<file path="src/rtl/basic_arith_mac.sv">
// basic_arith_mac
//   Sequential signed multiply-accumulate stage. Each accepted input word
//   carries two signed 9-bit operands; their product is formed by a 9-cycle
//   LSB-first shift-add multiplier and added into a saturating accumulator.
//   After BURST products the accumulated sum is offered on a valid/ready
//   output handshake.
//
// Ports
//   system1000       : clock, rising edge
//   system1000_rstn  : synchronous active-low reset
//   in_data[17:0]    : {sel0[8:0], sel1[8:0]}, both two's complement
//   in_valid         : in_data valid
//   in_ready         : block can accept a pair (IDLE only)
//   out_data         : signed accumulated sum (ACC_W bits)
//   out_valid        : out_data / out_ovf valid
//   out_ready        : downstream accepts the output
//   out_ovf          : saturation happened somewhere in this burst
module basic_arith_mac #(
  parameter int ACC_W = 24,
  parameter int BURST = 4
) (
  input  logic             system1000,
  input  logic             system1000_rstn,
  input  logic [17:0]      in_data,
  input  logic             in_valid,
  output logic             in_ready,
  output logic [ACC_W-1:0] out_data,
  output logic             out_valid,
  input  logic             out_ready,
  output logic             out_ovf
);

  localparam logic [1:0] ST_IDLE = 2'd0;
  localparam logic [1:0] ST_MUL  = 2'd1;
  localparam logic [1:0] ST_ACC  = 2'd2;
  localparam logic [1:0] ST_OUT  = 2'd3;

  localparam logic [7:0]       BURST_LAST = 8'(BURST - 1);
  localparam logic [ACC_W-1:0] ACC_MAX    = {1'b0, {(ACC_W-1){1'b1}}};
  localparam logic [ACC_W-1:0] ACC_MIN    = {1'b1, {(ACC_W-1){1'b0}}};

  logic [1:0]       state_q,  state_d;
  logic [17:0]      mcand_q,  mcand_d;   // |a|, shifted left each iteration
  logic [8:0]       mplier_q, mplier_d;  // |b|, shifted right each iteration
  logic [17:0]      prod_q,   prod_d;    // unsigned magnitude of a*b
  logic [3:0]       iter_q,   iter_d;
  logic             neg_q,    neg_d;
  logic [7:0]       cnt_q,    cnt_d;
  logic [ACC_W-1:0] acc_q,    acc_d;
  logic             ovf_q,    ovf_d;

  logic [8:0]       sel0, sel1;
  logic [8:0]       sel0_mag, sel1_mag;
  logic [17:0]      prod_signed;
  logic [ACC_W:0]   sum;

  assign sel0 = in_data[17:9];
  assign sel1 = in_data[8:0];

  // Negating -256 in 9 bits yields 9'h100, which read as unsigned is 256,
  // so the magnitude of every 9-bit operand fits without widening.
  assign sel0_mag = sel0[8] ? 9'(-sel0) : sel0;
  assign sel1_mag = sel1[8] ? 9'(-sel1) : sel1;

  // Product magnitude is at most 65536 and a negative product needs one
  // positive operand (max 255), so the signed 18-bit result is exact.
  assign prod_signed = neg_q ? 18'(-prod_q) : prod_q;

  // One guard bit above the accumulator: a disagreement between the two
  // top bits means the true sum left the ACC_W-bit signed range.
  assign sum = {acc_q[ACC_W-1], acc_q}
             + {{(ACC_W+1-18){prod_signed[17]}}, prod_signed};

  always_comb begin
    state_d  = state_q;
    mcand_d  = mcand_q;
    mplier_d = mplier_q;
    prod_d   = prod_q;
    iter_d   = iter_q;
    neg_d    = neg_q;
    cnt_d    = cnt_q;
    acc_d    = acc_q;
    ovf_d    = ovf_q;

    case (state_q)
      ST_IDLE: begin
        if (in_valid) begin
          mcand_d  = {9'd0, sel0_mag};
          mplier_d = sel1_mag;
          neg_d    = sel0[8] ^ sel1[8];
          prod_d   = '0;
          iter_d   = '0;
          state_d  = ST_MUL;
        end
      end

      ST_MUL: begin
        if (mplier_q[0]) begin
          prod_d = prod_q + mcand_q;
        end
        mcand_d  = mcand_q << 1;
        mplier_d = mplier_q >> 1;
        iter_d   = iter_q + 4'd1;
        if (iter_q == 4'd8) begin
          state_d = ST_ACC;
        end
      end

      ST_ACC: begin
        if (sum[ACC_W] != sum[ACC_W-1]) begin
          acc_d = sum[ACC_W] ? ACC_MIN : ACC_MAX;
          ovf_d = 1'b1;
        end else begin
          acc_d = sum[ACC_W-1:0];
        end
        cnt_d   = cnt_q + 8'd1;
        state_d = (cnt_q == BURST_LAST) ? ST_OUT : ST_IDLE;
      end

      default: begin  // ST_OUT
        if (out_ready) begin
          acc_d   = '0;
          ovf_d   = 1'b0;
          cnt_d   = '0;
          state_d = ST_IDLE;
        end
      end
    endcase
  end

  always_ff @(posedge system1000) begin
    if (!system1000_rstn) begin
      state_q  <= ST_IDLE;
      mcand_q  <= '0;
      mplier_q <= '0;
      prod_q   <= '0;
      iter_q   <= '0;
      neg_q    <= 1'b0;
      cnt_q    <= '0;
      acc_q    <= '0;
      ovf_q    <= 1'b0;
    end else begin
      state_q  <= state_d;
      mcand_q  <= mcand_d;
      mplier_q <= mplier_d;
      prod_q   <= prod_d;
      iter_q   <= iter_d;
      neg_q    <= neg_d;
      cnt_q    <= cnt_d;
      acc_q    <= acc_d;
      ovf_q    <= ovf_d;
    end
  end

  // Outputs are forced quiet combinationally while reset is held, so they
  // read 0 even before the first reset edge has been seen.
  assign in_ready  = system1000_rstn && (state_q == ST_IDLE);
  assign out_valid = system1000_rstn && (state_q == ST_OUT);
  assign out_data  = system1000_rstn ? acc_q : '0;
  assign out_ovf   = out_valid && ovf_q;

endmodule

</file>
<file path="config.mk">
export PLATFORM = asap7
export DESIGN_NAME = basic_arith_mac
export DESIGN_NICKNAME = d
export VERILOG_FILES = /design/src/rtl/basic_arith_mac.sv
export SDC_FILE = /design/constraint.sdc
export NUM_CORES = 1
export LEC_CHECK = 0
export ABC_AREA = 1
export BUFFER_PORTS_ARGS = -buffer_cell BUFx2_ASAP7_75t_R
export CAP_MARGIN = 30
export CORE_ASPECT_RATIO = 2
export CORE_MARGIN = 2
export CORE_UTILIZATION = 45
export CORNER = TC
export DETAILED_ROUTE_END_ITERATION = 7
export PLACE_DENSITY_LB_ADDON = 0.08
export SYNTH_ARGS = -nofsm -noshare
export SYNTH_HDL_FRONTEND = slang
export SYNTH_SLANG_ARGS = --single-unit
export TNS_END_PERCENT = 100
</file>
<file path="constraint.sdc">
# times in ps, capacitances in fF
create_clock -name system1000 -period 1210 [get_ports system1000]
set_clock_uncertainty 10 [all_clocks]
set_input_delay 242 -clock system1000 [delete_from_list [all_inputs] [get_ports system1000]]
set_output_delay 242 -clock system1000 [all_outputs]
set_load 5 [all_outputs]
</file>
<file path="asap7_excerpts/config.mk">
# From asap7/config.mk (excerpt)
# A value set with ?= is a default, which the design's own settings replace.
export DONT_USE_CELLS          = *x1p*_ASAP7* *xp*_ASAP7*
export DONT_USE_CELLS          += SDF* ICG*
export PLACE_DENSITY ?= 0.60
export MIN_ROUTING_LAYER       ?= M2
export MIN_CLK_ROUTING_LAYER   ?= M4
export MAX_ROUTING_LAYER       ?= M7
</file>
<file path="asap7_excerpts/tech.lef">
# From asap7/lef/asap7_tech_1x_201209.lef (excerpt)
LAYER M1
  TYPE ROUTING ;
  DIRECTION VERTICAL ;
  PITCH 0.036 ;
  WIDTH 0.018 ;
END M1
LAYER M2
  TYPE ROUTING ;
  DIRECTION HORIZONTAL ;
  WIDTH 0.018 ;
  PITCH 0.045 0.036 ;
END M2
LAYER M3
  TYPE ROUTING ;
  DIRECTION VERTICAL ;
  PITCH 0.036 ;
  WIDTH 0.018 ;
END M3
LAYER M4
  TYPE ROUTING ;
  DIRECTION HORIZONTAL ;
  PITCH 0.048 ;
  WIDTH 0.024 ;
END M4
LAYER M5
  TYPE ROUTING ;
  DIRECTION VERTICAL ;
  PITCH 0.048 ;
  WIDTH 0.024 ;
END M5
LAYER M6
  TYPE ROUTING ;
  DIRECTION HORIZONTAL ;
  PITCH 0.064 ;
  WIDTH 0.032 ;
END M6
LAYER M7
  TYPE ROUTING ;
  DIRECTION VERTICAL ;
  PITCH 0.064 ;
  WIDTH 0.032 ;
  TYPE ROUTING ;
  DIRECTION VERTICAL ;
END M7
# From asap7/lef/asap7sc7p5t_28_R_1x_220121a.lef (excerpt)
SITE asap7sc7p5t
  CLASS CORE ;
  SIZE 0.054 BY 0.270 ;
END asap7sc7p5t
</file>
<file path="asap7_excerpts/setRC.tcl">
# From asap7/setRC.tcl (excerpt)
# Resistance in kohm and capacitance in fF, per um of wire. Final timing uses extracted values instead.
set_layer_rc -layer M2 -resistance 4.62311E-02 -capacitance 1.84542E-01
set_layer_rc -layer M3 -resistance 3.63251E-02 -capacitance 1.53955E-01
set_layer_rc -layer M4 -resistance 2.03083E-02 -capacitance 1.89434E-01
set_layer_rc -layer M5 -resistance 1.93005E-02 -capacitance 1.71593E-01
set_layer_rc -layer M6 -resistance 1.18619E-02 -capacitance 1.76146E-01
set_layer_rc -layer M7 -resistance 1.25311E-02 -capacitance 1.47030E-01
set_wire_rc -signal -resistance 3.23151E-02 -capacitance 1.73323E-01
set_wire_rc -clock -resistance 5.13971E-02 -capacitance 1.44549E-01
</file>
<file path="asap7_excerpts/cells.lib">
/* Parts of the Liberty data used for synthesis and timing (excerpt, values as in the source).
   Cells: for some kinds of gate, the type with the most total area after synthesis of run 1. It
   also covers part of the worst setup path after synthesis of run 1. Some of that path's arcs have
   their delay table, with only the index points near the path's slews and loads. Further tables are
   examples, with their first few index points only. All files have the units and conditions of the
   first. Other cells, attributes and tables are omitted. */
/* asap7/lib/NLDM/asap7sc7p5t_AO_RVT_TT_nldm_211120.lib.gz */
library (asap7sc7p5t_AO_RVT_TT_nldm_211120) {
  delay_model : table_lookup;
  capacitive_load_unit (1,ff);
  leakage_power_unit : "1pW";
  time_unit : "1ps";
  voltage_unit : "1V";
  input_threshold_pct_fall : 50;
  input_threshold_pct_rise : 50;
  nom_temperature : 25;
  nom_voltage : 0.7;
  output_threshold_pct_fall : 50;
  output_threshold_pct_rise : 50;
  slew_lower_threshold_pct_fall : 10;
  slew_lower_threshold_pct_rise : 10;
  slew_upper_threshold_pct_fall : 90;
  slew_upper_threshold_pct_rise : 90;
  operating_conditions (PVT_0P7V_25C) {
    process : 1;
    temperature : 25;
    voltage : 0.7;
  }
  cell (AOI21x1_ASAP7_75t_R) {
    area : 0.11664;
    leakage_power () {
      value : 126.959;
    }
    pin (Y) {
      direction : output;
      function : "(!A1 * !B) + (!A2 * !B)";
      max_capacitance : 23.04;
    }
    pin (A1) {
      direction : input;
      capacitance : 1.11252;
      rise_capacitance : 1.09883;
      fall_capacitance : 1.11252;
    }
    pin (A2) {
      direction : input;
      capacitance : 0.963289;
      rise_capacitance : 0.963289;
      fall_capacitance : 0.962465;
    }
    pin (B) {
      direction : input;
      capacitance : 1.13437;
      rise_capacitance : 1.13437;
      fall_capacitance : 1.1324;
    }
  }
}
/* asap7/lib/NLDM/asap7sc7p5t_INVBUF_RVT_TT_nldm_220122.lib.gz */
library (asap7sc7p5t_INVBUF_RVT_TT_nldm_211120) {
  lu_table_template (delay_template_7x7_x1) {
    variable_1 : input_net_transition;
    variable_2 : total_output_net_capacitance;
  }
  cell (BUFx2_ASAP7_75t_R) {
    area : 0.0729;
    pin (Y) {
      direction : output;
      function : "A";
      max_capacitance : 92.16;
      timing () {
        related_pin : "A";
        timing_sense : positive_unate;
        timing_type : combinational;
        cell_rise (delay_template_7x7_x1) {
          index_1 ("40, 80, 160");
          index_2 ("5.76, 11.52");
          values ( \
            "37.1229, 48.6769", \
            "44.615, 56.2311", \
            "54.6971, 66.3408" \
          );
        }
      }
    }
    pin (A) {
      direction : input;
      capacitance : 0.534279;
      rise_capacitance : 0.534279;
      fall_capacitance : 0.53423;
    }
  }
  cell (INVx1_ASAP7_75t_R) {
    area : 0.04374;
    pin (Y) {
      direction : output;
      function : "!A";
      max_capacitance : 46.08;
      timing () {
        related_pin : "A";
        timing_sense : negative_unate;
        timing_type : combinational;
        cell_rise (delay_template_7x7_x1) {
          index_1 ("5, 10");
          index_2 ("1.44, 2.88, 5.76");
          values ( \
            "9.84125, 15.5755, 26.9756", \
            "11.6159, 17.3129, 28.738" \
          );
        }
      }
    }
    pin (A) {
      direction : input;
      capacitance : 0.619928;
      rise_capacitance : 0.619928;
      fall_capacitance : 0.619647;
    }
  }
}
/* asap7/lib/NLDM/asap7sc7p5t_SEQ_RVT_TT_nldm_220123.lib */
library (asap7sc7p5t_SEQ_RVT_TT_nldm_220123) {
  power_lut_template (passive_power_template_7x1) {
    variable_1 : input_transition_time;
  }
  cell (DFFHQNx1_ASAP7_75t_R) {
    area : 0.2916;
    leakage_power () {
      value : 229.737;
    }
    pin (QN) {
      direction : output;
      function : "IQN";
      max_capacitance : 46.08;
    }
    pin (CLK) {
      direction : input;
      capacitance : 0.474736;
      rise_capacitance : 0.474467;
      fall_capacitance : 0.474736;
      internal_power () {
        when : "(!D * !QN)";
        fall_power (passive_power_template_7x1) {
          index_1 ("5, 10");
          values ( \
            "0.573837, 0.570405" \
          );
        }
      }
    }
    pin (D) {
      direction : input;
      capacitance : 0.558822;
      rise_capacitance : 0.558822;
      fall_capacitance : 0.555706;
    }
    ff (IQN,IQNN) {
      clocked_on : "CLK";
      next_state : "!D";
    }
  }
}
/* asap7/lib/NLDM/asap7sc7p5t_SIMPLE_RVT_TT_nldm_211120.lib.gz */
library (asap7sc7p5t_SIMPLE_RVT_TT_nldm_211120) {
  lu_table_template (delay_template_7x7_x1) {
    variable_1 : input_net_transition;
    variable_2 : total_output_net_capacitance;
  }
  cell (NOR2x1_ASAP7_75t_R) {
    area : 0.08748;
    leakage_power () {
      value : 82.0628;
    }
    pin (Y) {
      direction : output;
      function : "(!A * !B)";
      max_capacitance : 46.08;
      timing () {
        related_pin : "B";
        timing_sense : negative_unate;
        timing_type : combinational;
        cell_fall (delay_template_7x7_x1) {
          index_1 ("20, 40, 80, 160");
          index_2 ("2.88, 5.76, 11.52");
          values ( \
            "19.867, 29.299, 48.0189", \
            "26.2043, 36.3938, 55.0684", \
            "35.1044, 48.7026, 69.7167", \
            "47.2917, 66.0905, 94.0984" \
          );
        }
      }
    }
    pin (A) {
      direction : input;
      capacitance : 1.00136;
      rise_capacitance : 0.963743;
      fall_capacitance : 1.00136;
    }
    pin (B) {
      direction : input;
      capacitance : 1.01718;
      rise_capacitance : 1.01718;
      fall_capacitance : 1.01471;
    }
  }
}
</file>
The excerpt's cells in the synthesized netlist of run 1:

Cells by type
* DFFHQNx1: number 85, area of all instances 24.786 µm²
* AOI21x1: number 110, area of all instances 12.830 µm²
* NOR2x1: number 118, area of all instances 10.323 µm²
* INVx1: number 163, area of all instances 7.130 µm²
* BUFx2: number 37, area of all instances 2.697 µm²
* types not in the excerpt (32): number 540, area of all instances 59.618 µm²
* total: number 1053, area of all instances 117.384 µm²

Slew, load and delay along the worst setup path after synthesis of run 1:

Ideal clock, no wire load.

* path type: input to output
* input arrival: 242.0 ps

Arcs
* INVx1: arc A -> Y, transitions fall -> rise, input transition 0.0 ps, load 5.35 fF, cell delay 23.6 ps, arrival at the output 265.6 ps
* BUFx2: arc A -> Y, transitions rise -> rise, input transition 48.9 ps, load 10.64 fF, cell delay 48.6 ps, arrival at the output 314.2 ps
* NOR2x1: arc B -> Y, transitions rise -> fall, input transition 50.4 ps, load 5.00 fF, cell delay 36.7 ps, arrival at the output 350.9 ps

* arrival: 350.9 ps
* data required time: 958.0 ps
* path slack: 607.1 ps

==> results.yml, run 1 <==
run_status:
  run_status: "finished, final reports clean"
global_route:
  overflow: 0
  grt_pass1_vias: 7933
  grtUsageTotal_pct: 7.066
  grt_start_max_net_pins: 51
  grt_first_pass_wirelength_um: 3853
sta:
  finalWorstPathRequiredPeriod_ps: 822.1
  whs_ps: 48.65
  grt_setup_unrepaired: "no"
  finalHoldViolations: 0
  finalCritPeriodShare_pct: 67.94
  relSlewSlack_pct: 29.46
  final.setup.tns_ps: 0
  worst_slew_pin_slew_ps: 225.7
  maxSlewViolCount: 0
  fmax_mhz: 1216
  final-setup-viol-count: 0
setup_path:
  crit-reg2reg-capture: "acc_q[6]$_SDFFE_PN0P_"
  data_required_time_of_the_worst_path_ps: 958
  timing.critical_path.arrival_ps: 570
  criticalPathCategory: "primary input to output port"
  critical_path.reg2reg.startpoint: "neg_q$_SDFFE_PN0P_"
  critical_path.startpoint: "system1000_rstn"
  crit_path_max_fanout: 50
  cp-start-kind: "primary input"
  r2r.worst_path.cells: 17
  r2r_setup_slack_ps: 547
  worst_setup_path_end_kind: "output port"
  worstSetupEndpoint: "out_data[21]"
cts:
  postCtsHoldBufs: 0
  cts_tree: "done"
  clk_root_buffer_cell: "BUFx8_ASAP7_75t_R"
  clock_sinks: 85
  postCtsSetupBuffers: 0
  insertion_delay_ps: 57
  ctsHtreeMaxLevel: 3
  ctsResizeCount: 0
  clk_transition_reported_paths_ps: 19
  tritoncts.num_buffers: 9
  max-clock-path-buffers: 2
die:
  die_y_um: 26.84
  die_width_um: 15.42
  dieArea_um2: 413.9
  count_of_pins_on_the_block_boundary: 49
  starting_density_of_the_core_pct: 45.64
  rows: 84
  core_area_um2: 257.2
placed_design:
  gp_routability_congestion: 0.5426
  port_buffers: 48
  detailed_placer_s_ending_hpwl_um: 1868
cells_and_area:
  design.final.nets: 1094
  area.growth.synth_to_final_pct: 6.198
  n_fill_cell: 1494
  mostFrequentLayoutCells: "162 x INVx1_ASAP7_75t_R, 118 x NOR2x1_ASAP7_75t_R, 110 x AOI21x1_ASAP7_75t_R"
  final_layout_size_suffix_gt1_share_pct: 23.86
  final_common_cell: "INVx1_ASAP7_75t_R"
  n_diodes: 0
routing:
  routed_wirelength_um: 2382
  wl_per_cell_um: 1.919
  detailedRoute.firstIterationViolations: 175
  post_detailed_route_drc_marker_count: 0
  via_count: 8221
  route.detailed.vias_per_inst: 6.624
  first_pass_iters: 4
  route.antenna.remaining_nets: 0
power:
  switching_share_pct: 37.34
  power_density_nw_per_um2: 1977
  clock_power_share_pct: 26.2
  ir_drop_v: 0.0006935
  netSwitchingPower_w: 0.00009202
  seq_power_share_pct: 40.3
  power.static_leakage_nw: 112.7
  fin_total_pwr_w: 0.0002464
  comb_power_share_pct: 33.5
  cellInternalPower_w: 0.0001543
logic_synthesis:
  yosysUniqueCellTypes: 37
  asyncSetResetFlopFracSynth_pct: 0
  synth_seq_area_share_pct: 21.12
  syn_nets: 1079
  ys_seq_elements: 85
  synth_cells: 1053
  ys.flop_type: "DFFHQNx1_ASAP7_75t_R"
  synthesis.yosys.warnings: 1
  syn-cell-area_um2: 117.4
  post_synth.cell_area_avg_um2: 0.1115
flow_run:
  cap_viol_max_count: 0
worst_hold_path:
  hold_path_class: "flop to flop"
==> routing by layer <==
layer,wire (um),global-route usage (%)
M7,0,0
M6,0,0
M5,53,1.929
M4,111,1.491
M3,1314,16.07
M2,903,14.27
==> how the worst min path moves through the flow <==
stage,slack (ps),end,start,cells after the start
finish,49,mplier_q[8]$_SDFFE_PN0P_,mplier_q[8]$_SDFFE_PN0P_,1
global placement,48,mplier_q[8]$_SDFFE_PN0P_,mplier_q[8]$_SDFFE_PN0P_,1
detailed placement,48,mplier_q[8]$_SDFFE_PN0P_,mplier_q[8]$_SDFFE_PN0P_,1
global route,51,mplier_q[8]$_SDFFE_PN0P_,mplier_q[8]$_SDFFE_PN0P_,1
floorplan,46,mplier_q[8]$_SDFFE_PN0P_,mplier_q[8]$_SDFFE_PN0P_,1
CTS,49,mplier_q[8]$_SDFFE_PN0P_,mplier_q[8]$_SDFFE_PN0P_,1
==> cell families (layout without fill, tap and decap cells) <==
logic type / Yosys count / count (layout) / synth area share (%)
buffers and inverters: 213 / 233 / 9.601
DFF: 85 / 85 / 21.12
AOI/OAI and AO/OA: 332 / 332 / 30.64
adders and majority gates: 8 / 8 / 1.143
xor gates and xnor gates: 64 / 64 / 8.744
and+or+nand+nor: 351 / 351 / 28.75
==> critical path: stages <==
cell                delay (ps)
BUFx2_ASAP7_75t_R           78
INVx2_ASAP7_75t_R          103
BUFx6f_ASAP7_75t_R          59
NOR2x1_ASAP7_75t_R          20
BUFx2_ASAP7_75t_R           32
==> Yosys cell counts, drive strengths merged (3+ instances only) <==
| cell type | count | area share, % |
|---|---|---|
| OA21 | 35 | 3.0 |
| MAJ | 4 | 0.45 |
| NOR3 | 7 | 1.1 |
| XNOR2 | 10 | 1.4 |
| OR2 | 3 | 0.22 |
| XOR2 | 54 | 7.4 |
| AO32 | 13 | 1.3 |
| NAND2 | 114 | 8.8 |
| NOR2 | 126 | 9.8 |
| BUF | 47 | 3.3 |
| OR3 | 11 | 0.82 |
| AND3 | 25 | 1.9 |
| OA211 | 15 | 1.5 |
| AO21 | 86 | 6.4 |
| INV | 166 | 6.3 |
| OAI21 | 66 | 6.6 |
| AND2 | 46 | 3.4 |
| FA | 4 | 0.70 |
| AOI21 | 110 | 11 |
| DFFHQN | 85 | 21 |
| NAND3 | 17 | 2.5 |
==> power groups by stage <==
stage / Combinational (W) / Clock (W) / Sequential, W
CTS: 0.0000831 / 0.0000656 / 0.0000994
global placement: 0.0000824 / 0 / 0.000103
global route: 0.0000871 / 0.0000683 / 0.0000997
floorplan: 0.0000772 / 0 / 0.0000998
detailed placement: 0.0000828 / 0 / 0.000103
finish: 0.0000825 / 0.0000646 / 0.0000993
==> stage by stage <==
stage          cells  worst slack, ps  util, %  instance area [um^2]
2_1_floorplan   1053            607.1        -                 117.4
3_3_place_gp    1225            393.8    47.51                 122.2
3_5_place_dp    1225            393.5    47.51                 122.2
4_1_cts         1241            394.0    48.47                 124.7
5_1_grt         1241            365.6    48.47                 124.7
6_report        1241            387.9    48.47                 124.7
==> registers in the layout (all words and copies together) (netlist names) <==
name,cells
acc_q,24
mcand_q,18
prod_q,18
mplier_q,9
cnt_q,8
iter_q,4
state_q,2
neg_q,1
ovf_q,1
==> area by class of cell <==
| type | count | area [um^2] | share of cell area [%] |
|---|---|---|---|
| tap | 168 | 4.899 | 3.930 |
| timing repair buffer | 51 | 3.820 | 3.064 |
| sequential | 85 | 24.79 | 19.88 |
| inverter | 166 | 7.363 | 5.906 |
| clock buffer | 11 | 1.720 | 1.380 |
| clock inverter | 5 | 0.7436 | 0.5965 |
| multi-input combinational | 755 | 81.33 | 65.24 |
(Power assumes the default switching activity.)
==> run 2: changes to the inputs <==
==> constraint.sdc (replaced) <==
# times in ps, capacitances in fF
create_clock -name system1000 -period 750 [get_ports system1000]
set_clock_uncertainty 10 [all_clocks]
set_input_delay 150 -clock system1000 [delete_from_list [all_inputs] [get_ports system1000]]
set_output_delay 150 -clock system1000 [all_outputs]
set_load 5 [all_outputs]
==> run 2 against run 1 <==
Effect of this change:
- via count down 0.19%
- critical path type is now flop to flop
- non-clock buffer count up 2
- total power up 72%
- core utilization up 0.40 points
- largest power group unchanged
- critical endpoint is now acc_q[7]$_SDFFE_PN0P_
- critical path depth up 12
==> results.yml, run 2 (synthesis results as in run 1) <==
setup_path:
  crit-reg2reg-capture: "acc_q[7]$_SDFFE_PN0P_"
  r2r.worst_path.cells: 17
  critical_path_depth: 17
  cp-start-kind: "flop"
  timing.critical_path.arrival_ps: 668
  criticalPathCategory: "flop to flop"
  r2r_setup_slack_ps: 114
  timing.critical_path.slowest_cell_delay_ps: 85
  critical_path.reg2reg.startpoint: "neg_q$_SDFFE_PN0P_"
  data_required_time_of_the_worst_path_ps: 782
  crit_path_max_fanout: 23
  crit_chain: "INVx4, OAI21x1, NAND2x2, NOR3x2, NAND3x2, AOI21x1, NOR2x2, NAND2x2, NOR2x2, NAND2x2, AOI21x1, NOR2x2, FAx1, AND3x1, NOR2x1, BUFx3, AOI21x1"
  timing.critical_path.slowest_stage_cell: "DFFHQNx1_ASAP7_75t_R"
  cpLargestDelayFamily: "simple AND/OR/NAND/NOR gates"
  cp_num_buf_inv: 2
  worst_setup_path_end_kind: "flop"
routing:
  post_detailed_route_drc_marker_count: 0
  route.antenna.remaining_nets: 0
  first_pass_iters: 4
  via_count: 8205
  routed_wirelength_um: 2415
  detailedRoute.firstIterationViolations: 148
  wl_per_cell_um: 1.943
  route.detailed.vias_per_inst: 6.601
cells_and_area:
  number_of_flip_flops_in_the_largest_register: 24
  design.final.nets: 1096
  finalNonFillerCells: 1243
  area.growth.synth_to_final_pct: 7.079
  biggestRegsByFlops: "acc_q x24, mcand_q x18, prod_q x18"
  final_common_cell: "INVx1_ASAP7_75t_R"
  n_diodes: 0
  final_cell_area_um2: 125.7
  final_layout_size_suffix_gt1_share_pct: 24.00
  max_flop_register: "acc_q"
  mostFrequentLayoutCells: "162 x INVx1_ASAP7_75t_R, 118 x NOR2x1_ASAP7_75t_R, 110 x AOI21x1_ASAP7_75t_R"
  final_core_utilization_pct: 48.87
cts:
  max-clock-path-buffers: 2
  ctsResizeCount: 0
  tritoncts.num_buffers: 9
  insertion_delay_ps: 58
  clk_root_buffer_cell: "BUFx8_ASAP7_75t_R"
  ctsHtreeMaxLevel: 3
  cts_tree: "done"
  clock_sinks: 85
  clk_transition_reported_paths_ps: 20
  postCtsHoldBufs: 0
  postCtsSetupBuffers: 0
sta:
  fmax_mhz: 1572
  grt_setup_unrepaired: "no"
  maxSlewViolCount: 0
  finalWorstPathRequiredPeriod_ps: 636.0
  worst_slew_pin_slew_ps: 234.0
  finalHoldViolations: 0
  final.setup.tns_ps: 0
  final-setup-viol-count: 0
  finalCritPeriodShare_pct: 84.79
  relSlewSlack_pct: 26.87
power:
  power.static_leakage_nw: 114.0
  ir_drop_v: 0.001111
  seq_power_share_pct: 37.7
  comb_power_share_pct: 31.5
  netSwitchingPower_w: 0.0001490
  cellInternalPower_w: 0.0002750
  clock_power_share_pct: 30.7
  switching_share_pct: 35.13
  power_density_nw_per_um2: 3375
  fin_total_pwr_w: 0.0004242
die:
  core_area_um2: 257.2
  die_y_um: 26.84
  rows: 84
  starting_density_of_the_core_pct: 45.64
  count_of_pins_on_the_block_boundary: 49
  die_width_um: 15.42
  dieArea_um2: 413.9
global_route:
  global_route.usage.m2_pct: 14.59
  grt_start_max_net_pins: 50
  grt_first_pass_wirelength_um: 3918
  grt_use_m3_pct: 16.25
  grt_most_used_layer: "M3"
  overflow: 0
  grt.m4_usage_pct: 1.435
  grtUsageTotal_pct: 7.177
  grt_pass1_vias: 8072
placed_design:
  port_buffers: 48
  gp_routability_congestion: 0.5646
  detailed_placer_s_ending_hpwl_um: 1892
  dpl.cell_count: 1227
  placed_cell_area_um2: 122.3
flow_run:
  cap_viol_max_count: 0
worst_hold_path:
  hold_path_startpoint: "mplier_q[8]$_SDFFE_PN0P_"
  min_delay_worst_endpoint: "mplier_q[8]$_SDFFE_PN0P_"
  hold_path_class: "flop to flop"
  hold_path_depth: 1
run_status:
  run_status: "finished, final reports clean"
## run 2: changes by cell type in the layout (fill, tap and decap cells not counted)
cell	before	now
BUFx6f_ASAP7_75t_R	1	0
BUFx24_ASAP7_75t_R	0	2
INVx6_ASAP7_75t_R	1	0
INVx5_ASAP7_75t_R	3	1
BUFx4f_ASAP7_75t_R	0	1
CKINVDCx5p33_ASAP7_75t_R	1	2
BUFx2_ASAP7_75t_R	50	49
BUFx3_ASAP7_75t_R	2	5
## run 2: worst max path at each step
stage,startpoint,endpoint
finish,neg_q$_SDFFE_PN0P_,acc_q[7]$_SDFFE_PN0P_
global route,neg_q$_SDFFE_PN0P_,acc_q[7]$_SDFFE_PN0P_
CTS,neg_q$_SDFFE_PN0P_,acc_q[10]$_SDFFE_PN0P_
detailed placement,neg_q$_SDFFE_PN0P_,acc_q[10]$_SDFFE_PN0P_
global placement,neg_q$_SDFFE_PN0P_,acc_q[8]$_SDFFE_PN0P_
floorplan,prod_q[1]$_SDFFE_PN0P_,acc_q[10]$_SDFFE_PN0P_
## run 2: cell type report
class,instances,area (um^2)
well taps,168,4.899
repair buffers,53,3.937
fillers,1460,131.5
multi-input cells,755,81.33
clock buffers,13,2.639
flip-flops and latches,85,24.79
inverters,166,7.363
clock inverters,3,0.7436
## run 2: stage by stage
step	setup WS, ps	hold WS, ps
2_1_floorplan	181.9	46.22
3_3_place_gp	131.6	48.73
3_5_place_dp	119.5	48.08
4_1_cts	118.5	49.38
5_1_grt	86.13	53.07
6_report	114.0	48.89
## run 2: metal layers
| layer | share of wire, % | routed length (um) | vias to the layer above |
|---|---|---|---|
| M1 | - | - | 3422 |
| M2 | 39 | 942 | 4553 |
| M3 | 55 | 1327 | 193 |
| M4 | 3.8 | 91 | 37 |
| M5 | 2.2 | 54 | 0 |
| M6 | 0 | 0 | 0 |
| M7 | 0 | 0 | - |
## run 2: power groups by stage
stage               logic [W]  registers [W]  clock network, W
detailed placement   0.000134       0.000166                 0
global placement     0.000133       0.000165                 0
floorplan            0.000124       0.000161                 0
CTS                  0.000134       0.000160          0.000133
finish               0.000134       0.000160          0.000130
global route         0.000141       0.000161          0.000137
==> run 3: changes to the inputs <==
==> constraint.sdc (replaced) <==
# times in ps, capacitances in fF
create_clock -name system1000 -period 580 [get_ports system1000]
set_clock_uncertainty 10 [all_clocks]
set_input_delay 116 -clock system1000 [delete_from_list [all_inputs] [get_ports system1000]]
set_output_delay 116 -clock system1000 [all_outputs]
set_load 5 [all_outputs]
==> run 3 against run 2 <==
Effect of this change:
- register-to-register slack lost 91 ps
- highest routed layer unchanged
- routed wire length grew 0.54%
- worst hold slack gained 0.56 ps
- core utilization grew 1.1 points
- largest cell class unchanged
- first-iteration DRC count grew 18%
- sequential share of layout area shrank 0.44 points
- final area grew 2.3%
==> results.yml, run 3 (synthesis results as in run 1) <==
run_status:
  run_status: "finished, final reports clean"
sta:
  maxSlewViolCount: 0
  fmax_mhz: 1797
  finalHoldViolations: 0
  whs_ps: 49.44
  finalWorstPathRequiredPeriod_ps: 556.6
  worst_slew_pin_slew_ps: 141.9
  final-setup-viol-count: 0
  final.setup.tns_ps: 0
  relSlewSlack_pct: 55.67
  finalCritPeriodShare_pct: 95.97
  grt_setup_unrepaired: "no"
cells_and_area:
  n_diodes: 0
  multi_input_area_um2: 81.39
  area.growth.synth_to_final_pct: 9.501
  design.final.nets: 1128
  final_common_cell: "INVx1_ASAP7_75t_R"
  number_of_flip_flops_in_the_largest_register: 24
  max_flop_register: "acc_q"
  mostFrequentLayoutCells: "162 x INVx1_ASAP7_75t_R, 117 x NOR2x1_ASAP7_75t_R, 110 x AOI21x1_ASAP7_75t_R"
  n_fill_cell: 1485
  regArea_um2: 24.79
  biggestRegsByFlops: "acc_q x24, mcand_q x18, prod_q x18"
  final_layout_size_suffix_gt1_share_pct: 26.29
global_route:
  grt_start_max_net_pins: 50
  grtUsageTotal_pct: 7.196
  grt_pass1_vias: 8161
  overflow: 0
  grt_first_pass_wirelength_um: 3914
die:
  die_y_um: 26.84
  die_width_um: 15.42
  core_area_um2: 257.2
  dieArea_um2: 413.9
  rows: 84
  count_of_pins_on_the_block_boundary: 49
  starting_density_of_the_core_pct: 45.64
power:
  ir_drop_v: 0.001335
  netSwitchingPower_w: 0.0001970
  switching_share_pct: 36.77
  comb_power_share_pct: 33.7
  power_density_nw_per_um2: 4169
  power.static_leakage_nw: 120.0
  clock_power_share_pct: 27.9
  seq_power_share_pct: 38.3
  cellInternalPower_w: 0.0003387
placed_design:
  gp_routability_congestion: 0.5585
  detailed_placer_s_ending_hpwl_um: 1960
  port_buffers: 48
cts:
  clk_transition_reported_paths_ps: 19
  max-clock-path-buffers: 2
  clk_root_buffer_cell: "BUFx8_ASAP7_75t_R"
  insertion_delay_ps: 59
  tritoncts.num_buffers: 9
  postCtsHoldBufs: 0
  clock_sinks: 85
  cts_tree: "done"
  ctsHtreeMaxLevel: 3
setup_path:
  timing.critical_path.slowest_stage_cell: "DFFHQNx1_ASAP7_75t_R"
  data_required_time_of_the_worst_path_ps: 614
  criticalPathCategory: "flop to flop"
  timing.critical_path.arrival_ps: 591
  cp-start-kind: "flop"
  worst_setup_path_end_kind: "flop"
  timing.critical_path.slowest_cell_delay_ps: 77
  crit_path_max_fanout: 14
  crit_chain: "INVx3, OAI21x1, NAND2x2, NOR3x2, NAND3x2, AOI21x1, NOR2x2, NAND2x1, NOR2x2, AOI21x1, INVx2, NOR2x2, FAx1, AND3x1, NOR2x1, BUFx4f, AOI21x1"
routing:
  route.detailed.vias_per_inst: 6.570
  first_pass_iters: 4
  detailedRoute.firstIterationViolations: 174
  wl_per_cell_um: 1.904
  routedLengthm2_um: 909
  routed_wirelength_um: 2428
  route.antenna.remaining_nets: 0
  dr_wl_m4_um: 119
  m3RoutedLength_um: 1341
  via_count: 8377
  post_detailed_route_drc_marker_count: 0
flow_run:
  cap_viol_max_count: 0
worst_hold_path:
  hold_path_class: "flop to flop"
[run 3: cell types whose count changed in the layout (fill, tap and decap cells not counted), moves of 2 or more]
cell	change
BUFx24_ASAP7_75t_R	-2
BUFx10_ASAP7_75t_R	+2
BUFx6f_ASAP7_75t_R	+6
BUFx3_ASAP7_75t_R	+25
INVx6_ASAP7_75t_R	+2
[run 3: cell type report]
type                            instances  share of cell area (%)
Clock buffer                           11                   1.543
Inverter                              166                   5.728
Clock inverter                          5                  0.7827
Multi-Input combinational cell        755                   63.32
Sequential cell                        85                   19.28
Tap cell                              168                   3.811
Timing Repair Buffer                   85                   5.535
[run 3: metal layers]
metal  global-route usage (%)  vias to the layer above  share of wire, %
M7                          0                        -                 0
M6                          0                        0                 0
M5                      1.843                        0               2.3
M4                      1.894                       48               4.9
M3                      16.60                      232                55
M2                      14.04                     4612                37
M1                          -                     3485                 -
[run 3: worst paths after layout]
kind	slack [ps]	start	endpoint	cells after the start
hold reg to reg	49	mplier_q[8]$_SDFFE_PN0P_	mplier_q[8]$_SDFFE_PN0P_	1
setup / recovery	23	prod_q[2]$_SDFFE_PN0P_	acc_q[9]$_SDFFE_PN0P_	17
setup reg to reg	23	prod_q[2]$_SDFFE_PN0P_	acc_q[9]$_SDFFE_PN0P_	17
hold / removal	49	mplier_q[8]$_SDFFE_PN0P_	mplier_q[8]$_SDFFE_PN0P_	1
[run 3: timing repair]
item,4_1_cts,5_1_grt
resized for setup,0,2
setup buffers,0,1
endpoints found under the setup margin,0,10
[run 3: through the flow]
step,std cells,total power (W),area [um^2],setup slack (ps),utilization (%)
after floorplan,1053,0.0003690,117.4,11.93,-
after global placement,1258,0.0003921,125.3,27.45,48.72
after detailed placement,1258,0.0003930,125.3,15.06,48.72
after CTS,1274,0.0005390,128.3,16.79,49.89
after global routing,1275,0.0005542,128.5,3.696,49.98
final,1275,0.0005358,128.5,23.40,49.98
[run 3: power by group through the flow]
stage | Clock, W | Combinational (W) | Sequential, W
final | 0.000150 | 0.000181 | 0.000205
after global routing | 0.000158 | 0.000190 | 0.000206
after CTS | 0.000152 | 0.000181 | 0.000206
after detailed placement | 0 | 0.000180 | 0.000213
after global placement | 0 | 0.000180 | 0.000213
after floorplan | 0 | 0.000161 | 0.000208
[run 3: worst max-delay path: cells and delay by family (launching register included)]
family	cells	cell delay [ps]
buffers and inverters	3	76
flip-flops	1	77
AO/OA/AOI/OAI	4	98
AND/OR/NAND/NOR	9	223
adder cells (fa/ha/maj)	1	43
